**config.mk**
```make
export PLATFORM = ihp-sg13g2
export DESIGN_NAME = spi_memory_fsm_flat
export DESIGN_NICKNAME = d
export VERILOG_FILES = /design/src/rtl/spi_memory_fsm_if.sv /design/src/rtl/spi_memory_fsm.sv /design/src/flat_wrapper.sv
export SDC_FILE = /design/constraint.sdc
export NUM_CORES = 1
export LEC_CHECK = 0
export BUFFER_PORTS_ARGS = -buffer_cell sg13g2_buf_2
export CAP_MARGIN = 20
export CORE_AREA = 25 25 88 91
export DETAILED_ROUTE_END_ITERATION = 8
export DIE_AREA = 0 0 113 116
export GPL_TIMING_DRIVEN = 0
export MAX_ROUTING_LAYER = Metal4
export PLACE_DENSITY_LB_ADDON = 0.3
export SLEW_MARGIN = 10
export SYNTH_ARGS = -nofsm -noshare
export SYNTH_HDL_FRONTEND = slang
export SYNTH_SLANG_ARGS = --single-unit
```
**constraint.sdc**
```tcl
create_clock -name clk -period 1.29 [get_ports clk]
set_input_delay 0.129 -clock clk [delete_from_list [all_inputs] [get_ports clk]]
set_output_delay 0.129 -clock clk [all_outputs]
set_load 0.01 [all_outputs]
```
**src/rtl/spi_memory_fsm_if.sv**
```systemverilog
// Handshake bundle between the SPI memory transaction controller and its datapath.
// The master side drives the conditioned SPI inputs; the slave side is the controller.
interface spi_memory_fsm_if;
    logic       cs;
    logic       sclk_posedge;
    logic       sr_pout0;
    logic       addr_we;
    logic       sr_we;
    logic       dm_we;
    logic       miso_buff_en;
    logic [3:0] state;

    modport master (
        output cs,
        output sclk_posedge,
        output sr_pout0,
        input  addr_we,
        input  sr_we,
        input  dm_we,
        input  miso_buff_en,
        input  state
    );

    modport slave (
        input  cs,
        input  sclk_posedge,
        input  sr_pout0,
        output addr_we,
        output sr_we,
        output dm_we,
        output miso_buff_en,
        output state
    );
endinterface

```
**src/rtl/spi_memory_fsm.sv**
```systemverilog
// SPI memory transaction controller: frames 7 address bits, an R/W bit and 8 data bits,
// and sequences the address latch, shift-register load, memory write and MISO enable.
module spi_memory_fsm (
    input logic             clk,
    input logic             reset,
    spi_memory_fsm_if.slave bus
);

    typedef enum logic [3:0] {
        StIdle      = 4'd0,
        StGetAddr   = 4'd1,
        StDecode    = 4'd2,
        StReadWait  = 4'd3,
        StReadLoad  = 4'd4,
        StReadSend  = 4'd5,
        StWriteRecv = 4'd6,
        StWriteMem  = 4'd7,
        StDone      = 4'd8
    } state_e;

    state_e     state_q, state_d;
    logic [3:0] bit_count_q, bit_count_d;
    logic       addr_we_q, sr_we_q, dm_we_q, miso_buff_en_q;
    logic       last_edge;

    assign last_edge = bus.sclk_posedge && (bit_count_q == 4'd7);

    always_comb begin
        state_d     = state_q;
        bit_count_d = bit_count_q;
        case (state_q)
            StIdle: begin
                bit_count_d = 4'd0;
                if (!bus.cs) state_d = StGetAddr;
            end
            StGetAddr: begin
                if (bus.sclk_posedge) bit_count_d = bit_count_q + 4'd1;
                if (last_edge) state_d = StDecode;
            end
            StDecode: begin
                bit_count_d = 4'd0;
                state_d     = bus.sr_pout0 ? StReadWait : StWriteRecv;
            end
            StReadWait: state_d = StReadLoad;
            StReadLoad: begin
                bit_count_d = 4'd0;
                state_d     = StReadSend;
            end
            StReadSend: begin
                if (bus.sclk_posedge) bit_count_d = bit_count_q + 4'd1;
                if (last_edge) state_d = StDone;
            end
            StWriteRecv: begin
                if (bus.sclk_posedge) bit_count_d = bit_count_q + 4'd1;
                if (last_edge) state_d = StWriteMem;
            end
            StWriteMem: state_d = StDone;
            StDone:     state_d = StDone;
            default: begin
                state_d     = StIdle;
                bit_count_d = 4'd0;
            end
        endcase
        // Chip-select release aborts any frame and wins over a coincident SCLK edge.
        if (state_q != StIdle && bus.cs) begin
            state_d     = StIdle;
            bit_count_d = 4'd0;
        end
    end

    // Outputs are decoded from the next state so they are registered alongside it.
    always_ff @(posedge clk) begin
        if (reset) begin
            state_q         <= StIdle;
            bit_count_q     <= 4'd0;
            addr_we_q       <= 1'b0;
            sr_we_q         <= 1'b0;
            dm_we_q         <= 1'b0;
            miso_buff_en_q  <= 1'b0;
        end else begin
            state_q         <= state_d;
            bit_count_q     <= bit_count_d;
            addr_we_q       <= (state_d == StDecode);
            sr_we_q         <= (state_d == StReadLoad);
            dm_we_q         <= (state_d == StWriteMem);
            miso_buff_en_q  <= (state_d == StReadSend);
        end
    end

    assign bus.addr_we      = addr_we_q;
    assign bus.sr_we        = sr_we_q;
    assign bus.dm_we        = dm_we_q;
    assign bus.miso_buff_en = miso_buff_en_q;
    assign bus.state        = state_q;

endmodule

```
**src/flat_wrapper.sv**
```systemverilog
// flat-port wrapper written by rule: the top's interface ports become plain ports
module spi_memory_fsm_flat 
  (clk, reset, bus_cs, bus_sclk_posedge, bus_sr_pout0, bus_addr_we, bus_sr_we, bus_dm_we, bus_miso_buff_en, bus_state);
  spi_memory_fsm_if bus_i ();
  input logic clk;
  input logic reset;
  input wire logic [$bits(bus_i.cs)-1:0] bus_cs;
  input wire logic [$bits(bus_i.sclk_posedge)-1:0] bus_sclk_posedge;
  input wire logic [$bits(bus_i.sr_pout0)-1:0] bus_sr_pout0;
  output wire logic [$bits(bus_i.addr_we)-1:0] bus_addr_we;
  output wire logic [$bits(bus_i.sr_we)-1:0] bus_sr_we;
  output wire logic [$bits(bus_i.dm_we)-1:0] bus_dm_we;
  output wire logic [$bits(bus_i.miso_buff_en)-1:0] bus_miso_buff_en;
  output wire logic [$bits(bus_i.state)-1:0] bus_state;
  assign bus_i.cs = bus_cs;
  assign bus_i.sclk_posedge = bus_sclk_posedge;
  assign bus_i.sr_pout0 = bus_sr_pout0;
  assign bus_addr_we = bus_i.addr_we;
  assign bus_sr_we = bus_i.sr_we;
  assign bus_dm_we = bus_i.dm_we;
  assign bus_miso_buff_en = bus_i.miso_buff_en;
  assign bus_state = bus_i.state;
  spi_memory_fsm u_core (.clk(clk), .reset(reset), .bus(bus_i));
endmodule
```
==> impl_metrics.csv, run 1 <==
group,metric,value,unit
timing,worstMarginPinSlew,0.202,ns
clock_tree,path_clk_slew,0.08,ns
pwr,power-per-cell-area,406,nW/µm²
floorplan,design.portCount,13,
yosys,post_synth_and_or_nand_nor_area_fraction,31.2,%
clock_tree,clock_path_buffers,2,
global_route,grt_antenna_before_repair,0,
yosys,synthTopCellsByCount,"12 x dfrbpq_1, 10 x a21oi_1, 10 x o21ai_1",
pwr,switching_share,17.4,%
place,place_hpwl,2270,µm
yosys,most_used_dff_post_synth,"dfrbpq_1",
timing,min_period_over_period,90.2,%
critical_path,worst_setup_end_kind,"flip-flop",
timing,finalSetupTns,0,ns
min_path,hp-class,"in2reg",
floorplan,die_w,113,µm
pwr,internal_power,0.571,mW
global_route,globalRouteTotalUtil,4.48,%
detailed_routing,antenna_violating_nets_post_route,0,
yosys,yosysTopAreaCellShare,41.1,%
detailed_routing,vias_per_instance,6.10,
critical_path,worstRegToRegCells,6,
detailed_routing,drtIter0Drc,125,
clock_tree,cts_tree,"built",
detailed_routing,detail_route.wirelength.metal2,1590,µm
timing,fmaxAchievable,0.859,GHz
timing,timing.final.hold_violations,0,
critical_path,critical_path_required,1.33,ns
global_route,grt_first_pass_wirelength,4770,µm
global_route,grt_max_degree,9,
flow_run,max_cap_viol_count,0,
timing,fin_skew,0.00549,ns
layout,final_layout_size_suffix_gt1_share,14.1,%
layout,antennaDiodeCount,0,
yosys,synth.yosys.seq_area_share,41.1,%
critical_path,critPathMaxFanout,8,
detailed_routing,vias,824,
pwr,sequential_cell_fraction_of_total_power,73.1,%
yosys,postSynthRegisterBits,12,
floorplan,floorplan.rows,17,
critical_path,setup.worst_path.class,"reg2reg",
layout,synthToLayoutAreaGrowth,19.3,%
yosys,synth_cells,103,
critical_path,data_arrival_time_of_the_worst_path,1.20,ns
timing,final_max_slew_viol_count,0,
pwr,combinational_fraction_of_design_power,8.5,%
timing,relSlewSlack,92.0,%
yosys,post-synth-top-count-cell,"dfrbpq_1",
pwr,clock_power_share,18.4,%
clock_tree,cts_made_buffers,3,
pwr,switching_power,0.120,mW
pwr,leakage,148,nW
yosys,syn_avg_cell_area,13.9,µm²
floorplan,die_height,116,µm
floorplan,num_tap_cells,0,
layout,final_net_count,142,
floorplan,core_area,4010,µm²
detailed_routing,post_drt_wl_per_cell,21.4,µm
critical_path,worst_r2r_startpoint,"u_core.bus.state[0]$_SDFF_PP0_",
timing,timing.hold.ws,0.201,ns
global_route,number_of_global_route_vias_before_repair,782,
yosys,post_synth_xor_area_fraction,0,%
detailed_routing,drc,0,
place,place_ws,0.129,ns
place,cell_count_after_placement,130,
clock_tree,clk_root_buffer_cell,"buf_2",
clock_tree,htree_num_levels,1,
global_route,grt_overflow,0,
critical_path,worst_setup_path_endpoint,"u_core.bus.addr_we$_SDFF_PP0_",
yosys,synth.top_cells.by_area,"dfrbpq_1 41%, a21oi_1 6.3%, o21ai_1 6.3%, nand2b_1 3.8%, nor2b_1 3.8%",
yosys,synth_comb_area_leader,"simple AND/OR/NAND/NOR gates",
yosys,yosys.area.top_type,"dfrbpq_1",
clock_tree,numClockSinks,12,
place,routabilityCongestion,0.590,
yosys,syn-cell-area,1430,µm²
timing,final_period_minus_worst_setup_slack,1.16,ns
yosys,portion_of_netlist_area_occupied_by_mux_cells,1.27,%
floorplan,area_of_the_die,13100,µm²
layout,fin_cells,135,
critical_path,startpoint,"u_core.bus.state[0]$_SDFF_PP0_",
detailed_routing,wl_metal4,84,µm
layout,n_fill_cell,264,
critical_path,regToRegEndpoint,"u_core.bus.addr_we$_SDFF_PP0_",
timing,finalWorstSetupSlack,0.126,ns
yosys,synth.yosys.warnings,1,
yosys,synth_compound_area_share,20.7,%
clock_tree,clk-insertion-delay-late,0.17,ns
detailed_routing,detail_route.first_pass.iterations,4,
yosys,synth.distinct_cells,23,
timing,rsz0062_at_grt,"false",
status,run_status,"complete, no violations",
detailed_routing,metal3_wirelength,1210,µm
timing,max_fanout_violation_count,0,
timing,setup_viol,0,
critical_path,setup.worst_path.start_class,"flip-flop",
floorplan,initial_utilization,35.7,%
pwr,max-vdd-ir-drop,2280,µV
place,numPortBuffers,12,
critical_path,slack_of_the_worst_reg_to_reg_path,0.13,ns
detailed_routing,totalWireLength,2890,µm
==> per-stage QoR <==
stage          power [mW]  instance area (µm²)  utilization (%)
4_1_cts             0.698                 1670             41.8
3_3_place_gp        0.571                 1620             40.4
3_5_place_dp        0.573                 1650             41.1
6_report            0.692                 1710             42.5
2_1_floorplan       0.554                 1510                -
5_1_grt             0.725                 1710             42.5
==> cells in the final DEF (no fill, tap or decap), types with 4 or more instances in the layout <==
| master | n |
|---|---|
| o21ai_1 | 10 |
| nor2b_1 | 6 |
| nor3_1 | 4 |
| a21oi_1 | 10 |
| nand2b_1 | 6 |
| buf_2 | 16 |
| tiehi | 12 |
| inv_1 | 7 |
| nand2_1 | 6 |
| nand3_1 | 5 |
| dfrbpq_1 | 12 |
| nor2_1 | 6 |
| buf_1 | 9 |
==> critical path: stages, from the launching register on <==
cell and delay, ns:
dfrbpq_1 0.25, buf_1 0.12, buf_1 0.18, inv_1 0.12
a22oi_1 0.14, nand2_1 0.09, a221oi_1 0.14
==> registers in the layout, summed over array words and instances (netlist names) <==
name and cells:
u_core.bit_count_q 4, u_core.bus.state 4, u_core.bus.addr_we 1, u_core.bus.miso_buff_en 1, u_core.bus.dm_we 1, u_core.bus.sr_we 1
==> worst min-delay path by stage <==
| stage | from | endpoint | slack, ns | depth (start not counted) |
|---|---|---|---|---|
| after global placement | u_core.bit_count_q[3]$_SDFFE_PP0P_ | u_core.bit_count_q[3]$_SDFFE_PP0P_ | 0.31 | 2 |
| after floorplan | reset | u_core.bus.sr_we$_SDFF_PP0_ | 0.27 | 3 |
| final | reset | u_core.bus.miso_buff_en$_SDFF_PP0_ | 0.20 | 4 |
| after detailed placement | u_core.bit_count_q[3]$_SDFFE_PP0P_ | u_core.bit_count_q[3]$_SDFFE_PP0P_ | 0.32 | 2 |
| after CTS | reset | u_core.bus.miso_buff_en$_SDFF_PP0_ | 0.18 | 4 |
| after global routing | reset | u_core.bus.miso_buff_en$_SDFF_PP0_ | 0.19 | 4 |
==> cells by family (layout without fill, tap and decap cells) <==
| logic type | after synthesis | count (layout) |
|---|---|---|
| compound gates | 29 | 29 |
| buf+inv | 12 | 33 |
| flops | 12 | 12 |
| mux | 1 | 1 |
| other cells | 1 | 12 |
| simple gates | 48 | 48 |
==> power groups by stage <==
stage | sequential (mW) | combinational, mW | clock [mW]
floorplan | 0.516 | 0.0387 | 0
global placement | 0.516 | 0.0546 | 0
detailed placement | 0.516 | 0.0572 | 0
CTS | 0.504 | 0.0576 | 0.136
global route | 0.503 | 0.0655 | 0.157
finish | 0.505 | 0.0589 | 0.127
==> metal layers <==
| layer | track usage (%) | vias to the layer above | part of all wire, % |
|---|---|---|---|
| Metal1 | - | 428 | - |
| Metal5 | - | - | 0 |
| Metal4 | 0 | 0 | 2.9 |
| Metal3 | 4.73 | 23 | 42 |
| Metal2 | 8.65 | 373 | 55 |
==> cell type report <==
cell class / count / area, µm² / area share (%)
repair buffers: 18 / 161 / 9.47
clock buffers: 3 / 27.2 / 1.60
multi-input cells: 78 / 767 / 45.0
flip-flops and latches: 12 / 588 / 34.5
plain buffers: 5 / 36.3 / 2.13
tie cells: 12 / 87.1 / 5.11
inverters: 7 / 38.1 / 2.23
==> repair_timing <==
item,4_1_cts,5_1_grt
endpoints found under the setup margin,0,6
hold buffers,0,0
setup buffers,0,2
gates resized for setup,0,2
Note: power is estimated with default switching activity, not from simulation.
==> run 2, diff against run 1 <==
RECOVER_POWER = 100   (was default)
==> impl_metrics.csv, run 2 (same netlist as run 1, synthesis figures left out) <==
group,metric,value,unit
timing,relSlewSlack,91.9,%
timing,fmaxAchievable,0.864,GHz
place,routabilityCongestion,0.590,
critical_path,slack_of_the_worst_reg_to_reg_path,0.13,ns
global_route,grt_first_pass_wirelength,4770,µm
critical_path,worstRegToRegCells,6,
global_route,grt_overflow,0,
min_path,worst_hold_path.endpoint,"u_core.bus.miso_buff_en$_SDFF_PP0_",
layout,regArea,588,µm²
global_route,number_of_global_route_vias_before_repair,782,
critical_path,critPathSlowestCell,"dfrbpq_1",
critical_path,data_arrival_time_of_the_worst_path,1.19,ns
critical_path,path_common_cell,"buf_1",
layout,antennaDiodeCount,0,
clock_tree,cts_made_buffers,3,
critical_path,cp_cell_sequence,"buf_1 -> buf_1 -> nor2b_1 -> a221oi_1 -> o21ai_1 -> nor4_1",
floorplan,die_w,113,µm
pwr,max-vdd-ir-drop,2280,µV
timing,max_fanout_violation_count,0,
global_route,grt_max_degree,9,
layout,most-common-layout-cells,"17 x buf_1, 12 x dfrbpq_1, 12 x tiehi",
pwr,power-per-cell-area,409,nW/µm²
detailed_routing,antenna_violating_nets_post_route,0,
detailed_routing,totalWireLength,2870,µm
timing,final_period_minus_worst_setup_slack,1.16,ns
critical_path,setup.worst_path.start_class,"flip-flop",
clock_tree,clk-insertion-delay-late,0.17,ns
min_path,hp-class,"in2reg",
timing,fin_skew,0.00562,ns
flow_run,max_cap_viol_count,0,
critical_path,regToRegEndpoint,"u_core.bus.miso_buff_en$_SDFF_PP0_",
critical_path,path_buf_inv,2,
critical_path,worst_r2r_startpoint,"u_core.bus.state[0]$_SDFF_PP0_",
floorplan,floorplan.rows,17,
critical_path,slowest_delay,0.24,ns
detailed_routing,post_drt_wl_per_cell,21.2,µm
floorplan,area_of_the_die,13100,µm²
timing,worstMarginPinSlew,0.202,ns
clock_tree,path_clk_slew,0.07,ns
floorplan,initial_utilization,35.7,%
place,place_ws,0.129,ns
timing,setup_viol,0,
status,run_status,"complete, no violations",
floorplan,design.portCount,13,
critical_path,cp_top_family,"buffers and inverters",
layout,final_layout_size_suffix_gt1_share,8.15,%
detailed_routing,vias,812,
detailed_routing,drtIter0Drc,121,
global_route,grt_antenna_before_repair,0,
timing,finalSetupTns,0,ns
detailed_routing,drc,0,
clock_tree,cts_tree,"built",
timing,timing.hold.ws,0.202,ns
timing,timing.final.hold_violations,0,
clock_tree,numClockSinks,12,
place,numPortBuffers,12,
place,place_hpwl,2270,µm
floorplan,num_tap_cells,0,
critical_path,critPathMaxFanout,8,
layout,design_area,1690,µm²
critical_path,critical_path_required,1.32,ns
timing,rsz0062_at_grt,"false",
layout,n_fill_cell,269,
layout,area_of_the_multi_input_gates,767,µm²
detailed_routing,detail_route.first_pass.iterations,4,
floorplan,die_height,116,µm
place,placedInstanceArea,1650,µm²
layout,most_frequent_standard_cell_in_the_layout_excluding_fill_and_tap_cells,"buf_1",
critical_path,setup.worst_path.class,"reg2reg",
clock_tree,clk_root_buffer_cell,"buf_2",
min_path,hold_depth,4,
timing,min_period_over_period,89.7,%
critical_path,worst_setup_end_kind,"flip-flop",
global_route,globalRouteTotalUtil,4.48,%
pwr,leakage,148,nW
floorplan,core_area,4010,µm²
timing,final_max_slew_viol_count,0,
min_path,hold_path_startpoint,"reset",
clock_tree,clock_path_buffers,2,
layout,final_net_count,142,
layout,synthToLayoutAreaGrowth,18.3,%
timing,finalWorstSetupSlack,0.133,ns
clock_tree,htree_num_levels,1,
detailed_routing,vias_per_instance,6.01,
run 2: cell types whose count changed in the layout (fill, tap and decap cells not counted):
cell	previous run	this run
buf_1	9	17
buf_2	16	8
run 2: worst max path at each step:
stage	from	to	depth (start not counted)
after floorplan	u_core.bit_count_q[0]$_SDFFE_PP0P_	u_core.bus.sr_we$_SDFF_PP0_	4
after global placement	u_core.bit_count_q[0]$_SDFFE_PP0P_	u_core.bus.dm_we$_SDFF_PP0_	4
after detailed placement	u_core.bus.state[0]$_SDFF_PP0_	u_core.bit_count_q[2]$_SDFFE_PP0P_	6
after CTS	u_core.bus.state[0]$_SDFF_PP0_	u_core.bit_count_q[2]$_SDFFE_PP0P_	6
after global routing	u_core.bus.state[0]$_SDFF_PP0_	u_core.bus.miso_buff_en$_SDFF_PP0_	6
final	u_core.bus.state[0]$_SDFF_PP0_	u_core.bus.miso_buff_en$_SDFF_PP0_	6
run 2: tightest hold or removal path: cells and delay by family:
family | cells | cell delay, ns
buffers and inverters | 1 | 0.06
and+or+nand+nor | 1 | 0.04
AOI/OAI and AO/OA | 2 | 0.10
run 2: final cells by class:
type | instances | share of cell area (%)
Clock buffer | 3 | 1.61
Multi-Input combinational cell | 78 | 45.4
Inverter | 7 | 2.25
Tie cell | 12 | 5.15
Sequential cell | 12 | 34.8
Buffer | 5 | 2.15
Timing Repair Buffer | 18 | 8.69
run 2: stage by stage:
stage | instances | power [mW] | util, %
detailed placement | 130 | 0.573 | 41.1
floorplan | 114 | 0.554 | -
global placement | 126 | 0.571 | 40.4
global route | 135 | 0.725 | 42.2
finish | 135 | 0.691 | 42.2
CTS | 133 | 0.698 | 41.8
run 2: power by group:
part / internal (mW) / switching (mW) / total (mW)
logic: 0.0218 / 0.0365 / 0.0583
registers: 0.502 / 0.00321 / 0.505
clock network: 0.0468 / 0.0804 / 0.127
total: 0.571 / 0.120 / 0.691
run 2: per-layer routing:
metal   wire length, µm  part of all wire, %  vias up  track usage, %
Metal5                0                    0        -               -
Metal4              102                  3.6        0               0
Metal3             1220                   42       25            4.73
Metal2             1550                   54      360            8.65
Metal1                -                    -      427               -
run 2: timing repair:
item | CTS | global route
resized for setup | 0 | 2
setup buffers | 0 | 2
setup endpoints to repair | 0 | 6
hold buffers | 0 | 0
==> run 3, diff against run 2 <==
ABC_AREA = 1   (was default)
==> impl_metrics.csv, run 3 <==
group,metric,value,unit
timing,timing.hold.ws,0.154,ns
critical_path,data_arrival_time_of_the_worst_path,1.15,ns
timing,final_period_minus_worst_setup_slack,1.10,ns
floorplan,die_w,113,µm
timing,rsz0062_at_grt,"false",
floorplan,area_of_the_die,13100,µm²
floorplan,floorplan.rows,17,
critical_path,path_common_cell,"nor2_1",
yosys,synth.top_cells.by_area,"dfrbpq_1 43%, nand2_1 13%, nor2_1 10%, inv_1 4.7%, nor2_2 4.7%",
detailed_routing,antenna_violating_nets_post_route,0,
layout,final_layout_size_suffix_gt1_share,18.2,%
global_route,grt_max_degree,7,
timing,min_period_over_period,85.1,%
detailed_routing,post_drt_wl_per_cell,17.6,µm
layout,most-common-layout-cells,"26 x nand2_1, 19 x nor2_1, 12 x inv_1, 12 x dfrbpq_1, 12 x tiehi",
timing,final_max_slew_viol_count,0,
global_route,grt_first_pass_wirelength,3820,µm
detailed_routing,detail_route.wirelength.metal2,1480,µm
critical_path,setup.worst_path.class,"reg2reg",
yosys,syn_avg_cell_area,13.0,µm²
floorplan,core_area,4010,µm²
yosys,synthTopCellsByCount,"24 x nand2_1, 19 x nor2_1, 12 x dfrbpq_1, 12 x inv_1",
floorplan,design.portCount,13,
detailed_routing,totalWireLength,2330,µm
clock_tree,path_clk_slew,0.07,ns
clock_tree,clock_path_buffers,2,
place,place_hpwl,2000,µm
clock_tree,clk_root_buffer_cell,"buf_2",
yosys,synth.yosys.warnings,1,
layout,synthToLayoutAreaGrowth,14.1,%
clock_tree,clk-insertion-delay-late,0.17,ns
timing,timing.final.hold_violations,0,
detailed_routing,vias_per_instance,4.86,
clock_tree,cts_resized,0,
flow_run,max_cap_viol_count,0,
place,routabilityCongestion,0.568,
layout,finish.utilization,39.1,%
yosys,synth.distinct_cells,18,
timing,worstMarginPinSlew,0.202,ns
critical_path,cp_top_family,"simple AND/OR/NAND/NOR gates",
detailed_routing,detail_route.first_pass.iterations,4,
clock_tree,cts_made_buffers,3,
yosys,postSynthRegisterBits,12,
place,place_ws,0.236,ns
timing,finalWorstSetupSlack,0.192,ns
pwr,power-per-cell-area,438,nW/µm²
yosys,synth_cells,106,
floorplan,initial_utilization,34.3,%
critical_path,setup.worst_path.start_class,"flip-flop",
critical_path,critical_path_required,1.34,ns
critical_path,slowest_delay,0.26,ns
timing,fin_skew,0.00205,ns
floorplan,num_tap_cells,0,
layout,most_frequent_standard_cell_in_the_layout_excluding_fill_and_tap_cells,"nand2_1",
pwr,max-vdd-ir-drop,2280,µV
yosys,synth.yosys.seq_area_share,42.7,%
layout,antennaDiodeCount,0,
clock_tree,numClockSinks,12,
clock_tree,number_of_setup_buffers_added_after_cts,0,
global_route,globalRouteTotalUtil,3.69,%
detailed_routing,drc,0,
clock_tree,htree_num_levels,1,
timing,max_fanout_violation_count,0,
critical_path,critPathSlowestCell,"dfrbpq_1",
yosys,yosysTopAreaCellShare,42.7,%
min_path,hp-class,"in2reg",
detailed_routing,drtIter0Drc,72,
layout,final_net_count,139,
detailed_routing,vias,642,
global_route,grt_overflow,0,
timing,relSlewSlack,92.0,%
global_route,grt_antenna_before_repair,0,
floorplan,die_height,116,µm
critical_path,worst_setup_end_kind,"flip-flop",
yosys,post-synth-top-count-cell,"nand2_1",
timing,setup_viol,0,
global_route,number_of_global_route_vias_before_repair,629,
layout,fin_cells,132,
pwr,leakage,157,nW
critical_path,critPathMaxFanout,6,
place,numPortBuffers,12,
yosys,yosys.area.top_type,"dfrbpq_1",
detailed_routing,metal3_wirelength,798,µm
clock_tree,cts-hold-fix-buffers,0,
yosys,most_used_dff_post_synth,"dfrbpq_1",
status,run_status,"complete, no violations",
timing,fmaxAchievable,0.911,GHz
yosys,syn-cell-area,1380,µm²
detailed_routing,wl_metal4,45,µm
critical_path,path_buf_inv,1,
clock_tree,cts_tree,"built",
critical_path,cp_cell_sequence,"inv_1 -> nand2_1 -> o21ai_1 -> nor2_1 -> nand2_1 -> nor2b_1 -> nor2_1 -> nor2_1",
timing,finalSetupTns,0,ns
place,cell_count_after_placement,129,
==> run 3: routing by layer <==
layer	GRT usage [%]	part of all wire, %	vias up
Metal5	-	0	-
Metal3	3.47	34	12
Metal2	7.56	64	253
Metal4	0.105	1.9	0
Metal1	-	-	377
==> run 3: cells by family after synthesis <==
family          share of synthesized area [%]
buf+inv                                  5.28
compound gates                           6.46
other cells                             0.528
simple gates                             45.0
flops                                    42.7
==> run 3: final cells by class <==
type | count | area, µm²
Fill cell | 262 | 2440
Clock buffer | 3 | 27.2
Inverter | 13 | 72.6
Tie cell | 12 | 87.1
Multi-Input combinational cell | 80 | 700
Sequential cell | 12 | 588
Timing Repair Buffer | 12 | 94.3
==> run 3: final timing paths <==
path | depth (start not counted) | endpoint | start | slack [ns]
setup reg to reg | 8 | u_core.bit_count_q[1]$_SDFFE_PP0P_ | u_core.bus.state[3]$_SDFF_PP0_ | 0.19
hold reg to reg | 2 | u_core.bit_count_q[1]$_SDFFE_PP0P_ | u_core.bit_count_q[1]$_SDFFE_PP0P_ | 0.32
setup / recovery | 8 | u_core.bit_count_q[1]$_SDFFE_PP0P_ | u_core.bus.state[3]$_SDFF_PP0_ | 0.19
hold / removal | 4 | u_core.bit_count_q[0]$_SDFFE_PP0P_ | reset | 0.15
==> run 3: tightest hold or removal path: stages <==
cell and delay [ns]:
buf_2 0.06, a21oi_2 0.04, nand2_1 0.04, nor2_1 0.03
==> run 3: per-stage QoR <==
| stage | cell area [µm²] | total power, mW |
|---|---|---|
| after floorplan | 1460 | 0.563 |
| after global placement | 1560 | 0.579 |
| after detailed placement | 1560 | 0.579 |
| after CTS | 1590 | 0.697 |
| after global routing | 1570 | 0.718 |
| final | 1570 | 0.687 |
==> run 3: where the power goes <==
group	total [mW]	internal, mW	switching [mW]
clock	0.119	0.0465	0.0722
combinational	0.0590	0.0216	0.0374
sequential	0.509	0.505	0.00407
